===== src/rtl/tone_pkg.sv =====
// tone_pkg: shared note/state types and tick divider helper for the tone sequencer.
package tone_pkg;
    localparam int NOTE_DIV_MAX = 32;
    localparam int NOTE_DUR_MAX = 16;

    typedef struct packed {
        logic [NOTE_DIV_MAX-1:0] div;
        logic [NOTE_DUR_MAX-1:0] dur;
    } note_t;

    typedef enum logic [1:0] {IDLE, FETCH, PLAY, DONE} ch_state_t;

    function automatic int tick_div(input int clk_hz, input int tick_hz);
        return (clk_hz / tick_hz < 1) ? 1 : clk_hz / tick_hz;
    endfunction
endpackage


===== src/rtl/tone_channel.sv =====
// tone_channel: one note-sequence RAM plus fetch/play FSM driving a square wave.
module tone_channel
    import tone_pkg::*;
#(
    parameter int SEQ_DEPTH = 32,
    parameter int DIV_W = 20,
    parameter int DUR_W = 8,
    localparam int AW = $clog2(SEQ_DEPTH)
) (
    input  logic             clk,
    input  logic             reset_n,
    input  logic             tick,
    input  logic             start,
    input  logic             abort,
    input  logic             release_all,
    input  logic             loop,
    input  logic             we,
    input  logic [AW-1:0]    waddr,
    input  logic [DIV_W-1:0] wdiv,
    input  logic [DUR_W-1:0] wdur,
    output logic             ch_done,
    output logic             ch_sound
);
    logic [DIV_W-1:0] div_mem [SEQ_DEPTH];
    logic [DUR_W-1:0] dur_mem [SEQ_DEPTH];
    note_t            rd_q;
    ch_state_t        state_q, state_d;
    logic [AW-1:0]    addr_q, addr_d;
    logic [DIV_W-1:0] div_q, div_d, ph_q, ph_d;
    logic [DUR_W-1:0] rem_q, rem_d;
    logic             rest_q, rest_d, snd_q, snd_d;

    // Read from the next-state address so the slot is already valid during FETCH.
    always_ff @(posedge clk) begin
        if (we) begin
            div_mem[waddr] <= wdiv;
            dur_mem[waddr] <= wdur;
        end
        rd_q.div <= NOTE_DIV_MAX'(div_mem[addr_d]);
        rd_q.dur <= NOTE_DUR_MAX'(dur_mem[addr_d]);
    end

    always_ff @(posedge clk or negedge reset_n) begin
        if (!reset_n) begin
            state_q <= IDLE;
            addr_q  <= '0;
            div_q   <= '0;
            ph_q    <= '0;
            rem_q   <= '0;
            rest_q  <= 1'b0;
            snd_q   <= 1'b0;
        end else begin
            state_q <= state_d;
            addr_q  <= addr_d;
            div_q   <= div_d;
            ph_q    <= ph_d;
            rem_q   <= rem_d;
            rest_q  <= rest_d;
            snd_q   <= snd_d;
        end
    end

    always_comb begin
        state_d = state_q;
        addr_d  = addr_q;
        div_d   = div_q;
        ph_d    = ph_q;
        rem_d   = rem_q;
        rest_d  = rest_q;
        snd_d   = snd_q;
        case (state_q)
            IDLE: begin
                if (start) begin
                    state_d = FETCH;
                    addr_d  = '0;
                end
            end
            FETCH: begin
                if (rd_q.dur == '0) begin
                    state_d = loop ? FETCH : DONE;
                    addr_d  = '0;
                end else begin
                    state_d = PLAY;
                    div_d   = rd_q.div[DIV_W-1:0];
                    rest_d  = rd_q.div == '0;
                    rem_d   = rd_q.dur[DUR_W-1:0];
                    ph_d    = '0;
                    snd_d   = 1'b0;
                end
            end
            PLAY: begin
                if (rest_q) begin
                    snd_d = 1'b0;
                end else if (ph_q + DIV_W'(1) == div_q) begin
                    ph_d  = '0;
                    snd_d = ~snd_q;
                end else begin
                    ph_d = ph_q + DIV_W'(1);
                end
                if (tick) begin
                    rem_d = rem_q - DUR_W'(1);
                    // Last tick of the note; the address wraps to 0 after the final slot.
                    if (rem_q == DUR_W'(1)) begin
                        snd_d   = 1'b0;
                        addr_d  = addr_q + AW'(1);
                        state_d = (addr_q != AW'(SEQ_DEPTH - 1) || loop) ? FETCH : DONE;
                    end
                end
            end
            DONE: begin
                snd_d = 1'b0;
                if (release_all) state_d = IDLE;
            end
        endcase
        if (abort) begin
            state_d = IDLE;
            snd_d   = 1'b0;
        end
    end

    assign ch_done  = state_q == DONE;
    assign ch_sound = snd_q;
endmodule


===== src/rtl/tone_sequencer.sv =====
// tone_sequencer: NUM_CH sequenced square-wave channels with shared tick,
// start/stop/done control and an OR/XOR mix onto one sound bit.
module tone_sequencer
    import tone_pkg::*;
#(
    parameter int CLK_HZ = 50_000_000,
    parameter int TICK_HZ = 1000,
    parameter int NUM_CH = 2,
    parameter int SEQ_DEPTH = 32,
    parameter int DIV_W = 20,
    parameter int DUR_W = 8,
    localparam int CH_W = NUM_CH > 1 ? $clog2(NUM_CH) : 1,
    localparam int AW = $clog2(SEQ_DEPTH)
) (
    input  logic              clk,
    input  logic              reset_n,
    input  logic              wr_en,
    input  logic [CH_W-1:0]   wr_ch,
    input  logic [AW-1:0]     wr_addr,
    input  logic [DIV_W-1:0]  wr_div,
    input  logic [DUR_W-1:0]  wr_dur,
    output logic              wr_err,
    input  logic              start,
    input  logic              stop,
    input  logic              loop_en,
    input  logic              mix_xor,
    output logic              busy,
    output logic              done,
    output logic [NUM_CH-1:0] ch_sound,
    output logic              sound
);
    localparam int TICK_DIV = tick_div(CLK_HZ, TICK_HZ);
    localparam int TW = TICK_DIV > 1 ? $clog2(TICK_DIV) : 1;

    logic [TW-1:0]     cnt_q, cnt_d;
    logic              busy_q, busy_d, done_q, done_d, wr_err_q, wr_err_d, loop_q, loop_d;
    logic              tick, start_go, all_done, wr_ok;
    logic [NUM_CH-1:0] ch_done;

    always_ff @(posedge clk or negedge reset_n) begin
        if (!reset_n) begin
            cnt_q    <= '0;
            busy_q   <= 1'b0;
            done_q   <= 1'b0;
            wr_err_q <= 1'b0;
            loop_q   <= 1'b0;
        end else begin
            cnt_q    <= cnt_d;
            busy_q   <= busy_d;
            done_q   <= done_d;
            wr_err_q <= wr_err_d;
            loop_q   <= loop_d;
        end
    end

    always_comb begin
        tick     = cnt_q == TW'(TICK_DIV - 1);
        cnt_d    = tick ? '0 : cnt_q + TW'(1);
        start_go = start & ~busy_q & ~stop;
        all_done = &ch_done;
        wr_ok    = wr_en & ~busy_q;
        busy_d   = stop ? 1'b0 : start_go ? 1'b1 : busy_q & ~all_done;
        done_d   = busy_q & all_done & ~stop;
        wr_err_d = wr_en & busy_q;
        loop_d   = start_go ? loop_en : loop_q;
    end

    for (genvar i = 0; i < NUM_CH; i++) begin : g_ch
        tone_channel #(
            .SEQ_DEPTH(SEQ_DEPTH),
            .DIV_W    (DIV_W),
            .DUR_W    (DUR_W)
        ) u_ch (
            .clk        (clk),
            .reset_n    (reset_n),
            .tick       (tick),
            .start      (start_go),
            .abort      (stop),
            .release_all(all_done),
            .loop       (loop_q),
            .we         (wr_ok && wr_ch == CH_W'(i)),
            .waddr      (wr_addr),
            .wdiv       (wr_div),
            .wdur       (wr_dur),
            .ch_done    (ch_done[i]),
            .ch_sound   (ch_sound[i])
        );
    end

    assign busy   = busy_q;
    assign done   = done_q;
    assign wr_err = wr_err_q;
    assign sound  = mix_xor ? ^ch_sound : |ch_sound;
endmodule


===== config.mk =====
export PLATFORM = asap7
export DESIGN_NAME = tone_sequencer
export DESIGN_NICKNAME = d
export VERILOG_FILES = /design/src/rtl/tone_pkg.sv /design/src/rtl/tone_channel.sv /design/src/rtl/tone_sequencer.sv
export SDC_FILE = /design/constraint.sdc
export NUM_CORES = 2
export LEC_CHECK = 0
export ABC_AREA = 1
export BUFFER_PORTS_ARGS = -buffer_cell BUFx2_ASAP7_75t_R
export CAP_MARGIN = 20
export CORE_MARGIN = 1
export CORE_UTILIZATION = 40
export CORNER = TC
export DETAILED_ROUTE_END_ITERATION = 10
export PLACE_DENSITY = 0.57
export RECOVER_POWER = 100
export SLEW_MARGIN = 15
export SYNTH_ARGS = -nofsm -noshare
export SYNTH_HDL_FRONTEND = slang
export SYNTH_HIERARCHICAL = 1
export SYNTH_MINIMUM_KEEP_SIZE = 0
export SYNTH_SLANG_ARGS = --single-unit

===== constraint.sdc =====
# times in ps, capacitances in fF
create_clock -name clk -period 885 [get_ports clk]
set_input_delay 88.5 -clock clk [delete_from_list [all_inputs] [get_ports clk]]
set_output_delay 88.5 -clock clk [all_outputs]
set_load 5 [all_outputs]

# --- Word level (Yosys, flattened, before mapping) ---
# Memory sizes are Yosys's and may differ from the RTL's. A register that Yosys moved wholly into a read port is not among the register bits.
# Index checks and enable logic that the tools add are counted.
word_totals:
  ff_bits: 134
  ram_bits: 1792
  input_bits: 41
  output_inout_bits: 6
  word_cells: 162
  memories: 4
classes:
  add_sub_neg: 7
  eq_ne: 29
  n_mux: 61
  bitwise_logic: 15
  reduce_logical: 27
memory_table:
  columns: ["name", "words", "width", "read_ports", "rd_clocked_by_memory_dff", "write_ports", "line_no", "source"]
  rows:
  - ["g_ch[0].u_ch.div_mem", 32, 20, 1, 1, 1, "tone_channel.sv:24", "logic [DIV_W-1:0] div_mem [SEQ_DEPTH];"]
  - ["g_ch[1].u_ch.div_mem", 32, 20, 1, 1, 1, "tone_channel.sv:24", null]
  - ["g_ch[0].u_ch.dur_mem", 32, 8, 1, 1, 1, "tone_channel.sv:25", "logic [DUR_W-1:0] dur_mem [SEQ_DEPTH];"]
  - ["g_ch[1].u_ch.dur_mem", 32, 8, 1, 1, 1, "tone_channel.sv:25", null]
op_table:
  columns: ["op", "n"]
  rows:
  - ["$mux W20", 6]
  - ["$pmux W20 S2", 2]
  - ["$logic_not A32 Y1", 2]
  - ["$add A20 B1 Y20 const B", 2]
  - ["$eq A20 B20 Y1", 2]
  - ["$mux W5", 8]
  - ["$logic_not A16 Y1", 2]
  - ["$mux W8", 4]
  - ["$pmux W8 S2", 2]
  - ["$pmux W5 S3", 2]
  - ["$mux W2", 13]
  - ["$mux W1", 19]
  - ["$ne A3 B3 Y1 const B", 6]
  - ["$add A16 B1 Y16 const B", 1]
  - ["$eq A16 B16 Y1 const B", 1]
  - ["$eq A8 B1 Y1 const B", 2]
  - ["$mux W16", 1]
  - ["$pmux W2 S4", 2]
  - ["$sub A8 B1 Y8 const B", 2]
  - ["$ne A3 B2 Y1 const B", 4]
  - ["$reduce_and A3 Y1", 4]
  - ["$add A5 B1 Y5 const B", 2]
  - ["$ne A2 B2 Y1 const B", 5]
  - ["$ne A5 B5 Y1 const B", 2]
  - ["15 further kinds", 43]

# --- Longest topological paths before layout ---
depth:
  ltp_word: 8
  mapped_depth: 18
  mapped_depth_nobuf: 15

# --- Hierarchy ---
# The synthesis kept the hierarchy.
modules_own_cells:
  columns: ["mod", "instances", "cells_per_inst", "area_per_inst_um2", "seq_area_each_um2"]
  rows:
  - ["tone_channel at g_ch[1].u_ch", 1, 6375, 748.698, 291.046]
  - ["tone_channel at g_ch[0].u_ch", 1, 6325, 745.577, 291.046]
  - ["tone_sequencer", 1, 135, 19.041, 7.582]

# --- Worst setup path before layout ---
# OpenSTA, ideal clock, no wires.
synth_timing:
  path_kind: "reg2reg"
  from: "register cnt_q[0]"
  to: "register, netlist name g_ch[1].u_ch/rd_q[0]"
  setup_time_ps: 20.8
  arrival_time_ps: 465.6
  required_time_ps: 864.2
  setup_slack_ps: 398.6
  path_stages_with_launch: 18
  path_buffers: 3
  synth_period_minus_slack_ps: 486.4
  cell_sequence: "DFFASRHQNx1 -> NOR2x2 -> AND3x1 -> AND4x1 -> AND3x1 -> NAND3x1 -> INVx2 -> NAND2x1 -> NAND2x1 -> NAND2x1 -> OR2x2 -> AO21x1 -> BUFx3 -> BUFx6f -> BUFx3 -> AOI21x1 -> OAI21x1 -> NAND2x1"
synth_via:
  elab_chain_cells: 3
synth_lines:
  columns: ["item", "line_no", "source"]
  rows:
  - ["start, declared", "tone_sequencer.sv:35", "logic [TW-1:0] cnt_q, cnt_d;"]
  - ["start signal, assigned", "tone_sequencer.sv:48", "cnt_q <= cnt_d;"]
  - ["$eq A16 B16 Y1", "tone_sequencer.sv:57", "tick = cnt_q == TW'(TICK_DIV - 1);"]
  - ["named net tick", "tone_sequencer.sv:37", "logic tick, start_go, all_done, wr_ok;"]
  - ["$mux W5", "tone_channel.sv:100", "if (tick) begin"]
  - ["$pmux W5 S3", "tone_channel.sv:71", "case (state_q)"]
# The timed path passes the listed nets, and every way through them passes these cells.
# A chain may end at the register's enable or synchronous reset.

# --- Worst setup path in the final report ---
layout_timing:
  from: "register cnt_q[0]"
  to: "register, netlist name g_ch[0].u_ch/rd_q[35]"
layout_via:
  elab_chain_cells: 3
layout_lines:
  columns: ["item", "line_no"]
  rows:
  - ["$eq A16 B16 Y1", "tone_sequencer.sv:57"]
  - ["named net tick", "tone_sequencer.sv:37"]
  - ["$mux W5", "tone_channel.sv:100"]
  - ["$pmux W5 S3", "tone_channel.sv:71"]
# The timed path passes the listed nets, and every way through them passes these cells.

==> impl_metrics.json <==
{
  "min_from": "wr_en",
  "cts_resized": 0,
  "critical_path_class": "register to register",
  "crit_arrival_ps": 880,
  "synth-async-reset-ratio": 0.0676,
  "period_share": 0.879,
  "core_sq_um": 3770,
  "cts_max_path_buffers": 3,
  "vias": 101319,
  "cts_num_sinks": 1982,
  "hpwl_um": 23700,
  "vdd_drop_max_mv": 3.26,
  "synth.area.top_cells": "DFFHQNx1, NAND2x1, NOR2x1",
  "synth_top_cell_by_area": "DFFHQNx1",
  "fin_tns_setup_ps": 0,
  "final_cell_mix": "NAND2x1, NOR2x1, INVx1, DFFHQNx1, AO21x1",
  "end_kind": "register",
  "fin_skew_ps": 17.3,
  "ys_warn_count": 34,
  "cp-start-kind": "register",
  "die_h_um": 63.5,
  "wl_per_cell_um": 2.84,
  "cts.htree.levels": 3,
  "grt_pass1_vias": 90251,
  "cap_viol_max_count": 0,
  "viasPerCell": 7.67,
  "slew_headroom": -0.213,
  "num_io_pins": 47,
  "synth.ff_latch_count": 1982,
  "antenna_left": 0,
  "p_leak_nw": 1410,
  "grt_pass1_wl_um": 54500,
  "r2r-start": "cnt_q[0]$_DFF_PN0_",
  "ys_types": 40,
  "synth.yosys.seq_area_share": 0.390,
  "hold_path.class": "input pin to register",
  "clk_pin_slew_ps": 17,
  "synth_ff_type": "DFFHQNx1",
  "wirelength_um": 37500,
  "layout.nets": 12469,
  "row_count": 227,
  "cp_cell_sequence": "NOR2x1 > AND3x1 > AND4x1 > AND3x1 > NAND3x1 > NOR2x1 > AND3x1 > AOI21x1 > INVx1 > BUFx2 > OAI21x1 > AOI21x1 > OAI21x1 > NAND2x1",
  "setup_violations": 0,
  "crit_buf_inv": 2,
  "critical_path_required_ps": 986,
  "drive_above_1_share": 0.0728,
  "root_buffer": "BUFx16f",
  "clock_latency_ps": 119,
  "synth_top_area_share": 0.356,
  "syn_area_per_cell_sq_um": 0.118,
  "grt-ovfl-total": 0,
  "crit_family": "simple AND/OR/NAND/NOR gates",
  "hold_viol": 0,
  "cp_max_fo": 21,
  "start_util": 0.402,
  "slew_viol_final": 1109,
  "grt_usage": 0.109,
  "cts_tree": "built",
  "port_buffers": 46,
  "drcViolationCount": 0,
  "crit_path_max_incr_delay_ps": 160,
  "first_pass_iters": 6,
  "antenna_cells": 0,
  "grt_max_degree": 102,
  "syn_to_final_growth_pct": 2.93,
  "cp_common_cell": "AND3x1",
  "power_w": 0.00712,
  "layout_commonest_cell": "NAND2x1",
  "crit_start": "cnt_q[0]$_DFF_PN0_",
  "failed_checks": "max-slew violations",
  "crit_slowest_cell": "INVx1",
  "cts_inserted_buffers": 109,
  "fp.dieW_um": 63.5,
  "period_needed_ps": 778,
  "rsz0062_at_grt": "false",
  "dr.first_iter.drc_count": 1811,
  "status": "finished with violations",
  "die-area_sq_um": 4030,
  "synth_area_sq_um": 1510,
  "max_freq_ghz": 1.28,
  "tightestPinTransition_ps": 388,
  "p_per_area_nw_per_um2": 4570,
  "place_congestion": 0.567,
  "syn_inst": 12835
}
==> Yosys cell counts (55+ instances only) <==
master and number:
NAND2x1 1989, NOR2x1 1913, BUFx2 841, DFFHQNx1 1848, AO21x1 1768, DFFASRHQNx1 134
OAI21x1 695, INVx1 1885, BUFx3 83, AND3x1 55, AOI21x1 1119, XOR2x2 61
OA21x2 152
==> sequential cells by signal, indices dropped and copies added (netlist names) <==
register and cells:
g_ch.u_ch/dur_mem 512, g_ch.u_ch/div_mem 1280, g_ch.u_ch/rest_q 2, g_ch.u_ch/ph_q 40
wr_err 1, loop_q 1, busy 1, g_ch.u_ch/ch_sound 2
cnt_q 16, g_ch.u_ch/rem_q 16, done 1, g_ch.u_ch/state_q 4
g_ch.u_ch/addr_q 10, g_ch.u_ch/rd_q 56, g_ch.u_ch/div_q 40
==> power breakdown <==
group / internal (W) / switching (W) / leakage [nW] / total (W)
combinational: 0.000533 / 0.000726 / 872 / 0.00126
clock: 0.00154 / 0.00100 / 101 / 0.00254
sequential: 0.00316 / 0.000148 / 433 / 0.00331
==> timing repair <==
item	in CTS	in global routing
setup buffers	0	0
hold buffers	48	0
endpoints found under the hold margin	118	0
==> metrics by stage <==
| step | setup WS (ps) | utilization | std cells | hold slack (ps) | area, sq um |
|---|---|---|---|---|---|
| 6_report | 107 | 0.414 | 13208 | 27.3 | 1560 |
| 5_1_grt | 75.3 | 0.414 | 13208 | 17.7 | 1560 |
| 4_1_cts | 176 | 0.414 | 13203 | 0.455 | 1560 |
| 3_5_place_dp | 187 | 0.396 | 12947 | 56.3 | 1490 |
| 3_3_place_gp | 205 | 0.396 | 12947 | 55.1 | 1490 |
| 2_1_floorplan | 399 | - | 12966 | 49.8 | 1520 |
==> routing by layer <==
metal	GRT usage	vias up	routed length, um
M7	0.000747	-	31
M6	0.000365	2	14
M5	0.0178	4	877
M4	0.0119	335	2430
M3	0.237	4211	19100
M2	0.258	58068	15100
M1	-	38699	-
==> cell families (layout without fill, tap and decap cells) <==
family,Yosys count,after routing,synth area share
AOI/OAI and AO/OA,3753,3753,0.254
xor gates and xnor gates,70,70,0.00748
buffers and inverters,2877,2436,0.105
DFF,1982,1982,0.390
other,3,134,0.0000867
and+or+nand+nor,4150,4150,0.243
==> path summary, 6_finish.rpt <==
check / endpoint / slack (ps) / depth (start not counted)
setup / recovery: g_ch[0].u_ch/rd_q[35]$_DFF_P_ / 107 / 14
hold / removal: wr_err$_DFF_PN0_ / 27 / 3
setup reg to reg: g_ch[0].u_ch/rd_q[35]$_DFF_P_ / 107 / 14
hold reg to reg: g_ch[1].u_ch/div_q[9]$_DFFE_PN0P_ / 53 / 1
max in group asynchronous: g_ch[0].u_ch/div_q[3]$_DFFE_PN0P_ / 577 / 4
min in group asynchronous: done$_DFF_PN0_ / 46 / 3
==> worst reg2reg max path, stage by stage (launching register included) <==
cell,delay (ps)
DFFASRHQNx1,71
NOR2x1,39
AND3x1,42
AND4x1,53
AND3x1,36
NAND3x1,34
NOR2x1,34
AND3x1,35
AOI21x1,13
INVx1,160
BUFx2,129
OAI21x1,55
AOI21x1,31
OAI21x1,17
NAND2x1,14
==> layout make-up <==
class	count	area, sq um
multi-input cells	7973	763
clock inverters	39	4.16
clock buffers	169	60.3
tie cells	134	5.86
well taps	683	19.9
fillers	18740	2210
inverters	1894	83.6
flip-flops and latches	1982	590
repair buffers	334	30.8
No activity file was read; power rests on OpenSTA's default activity.
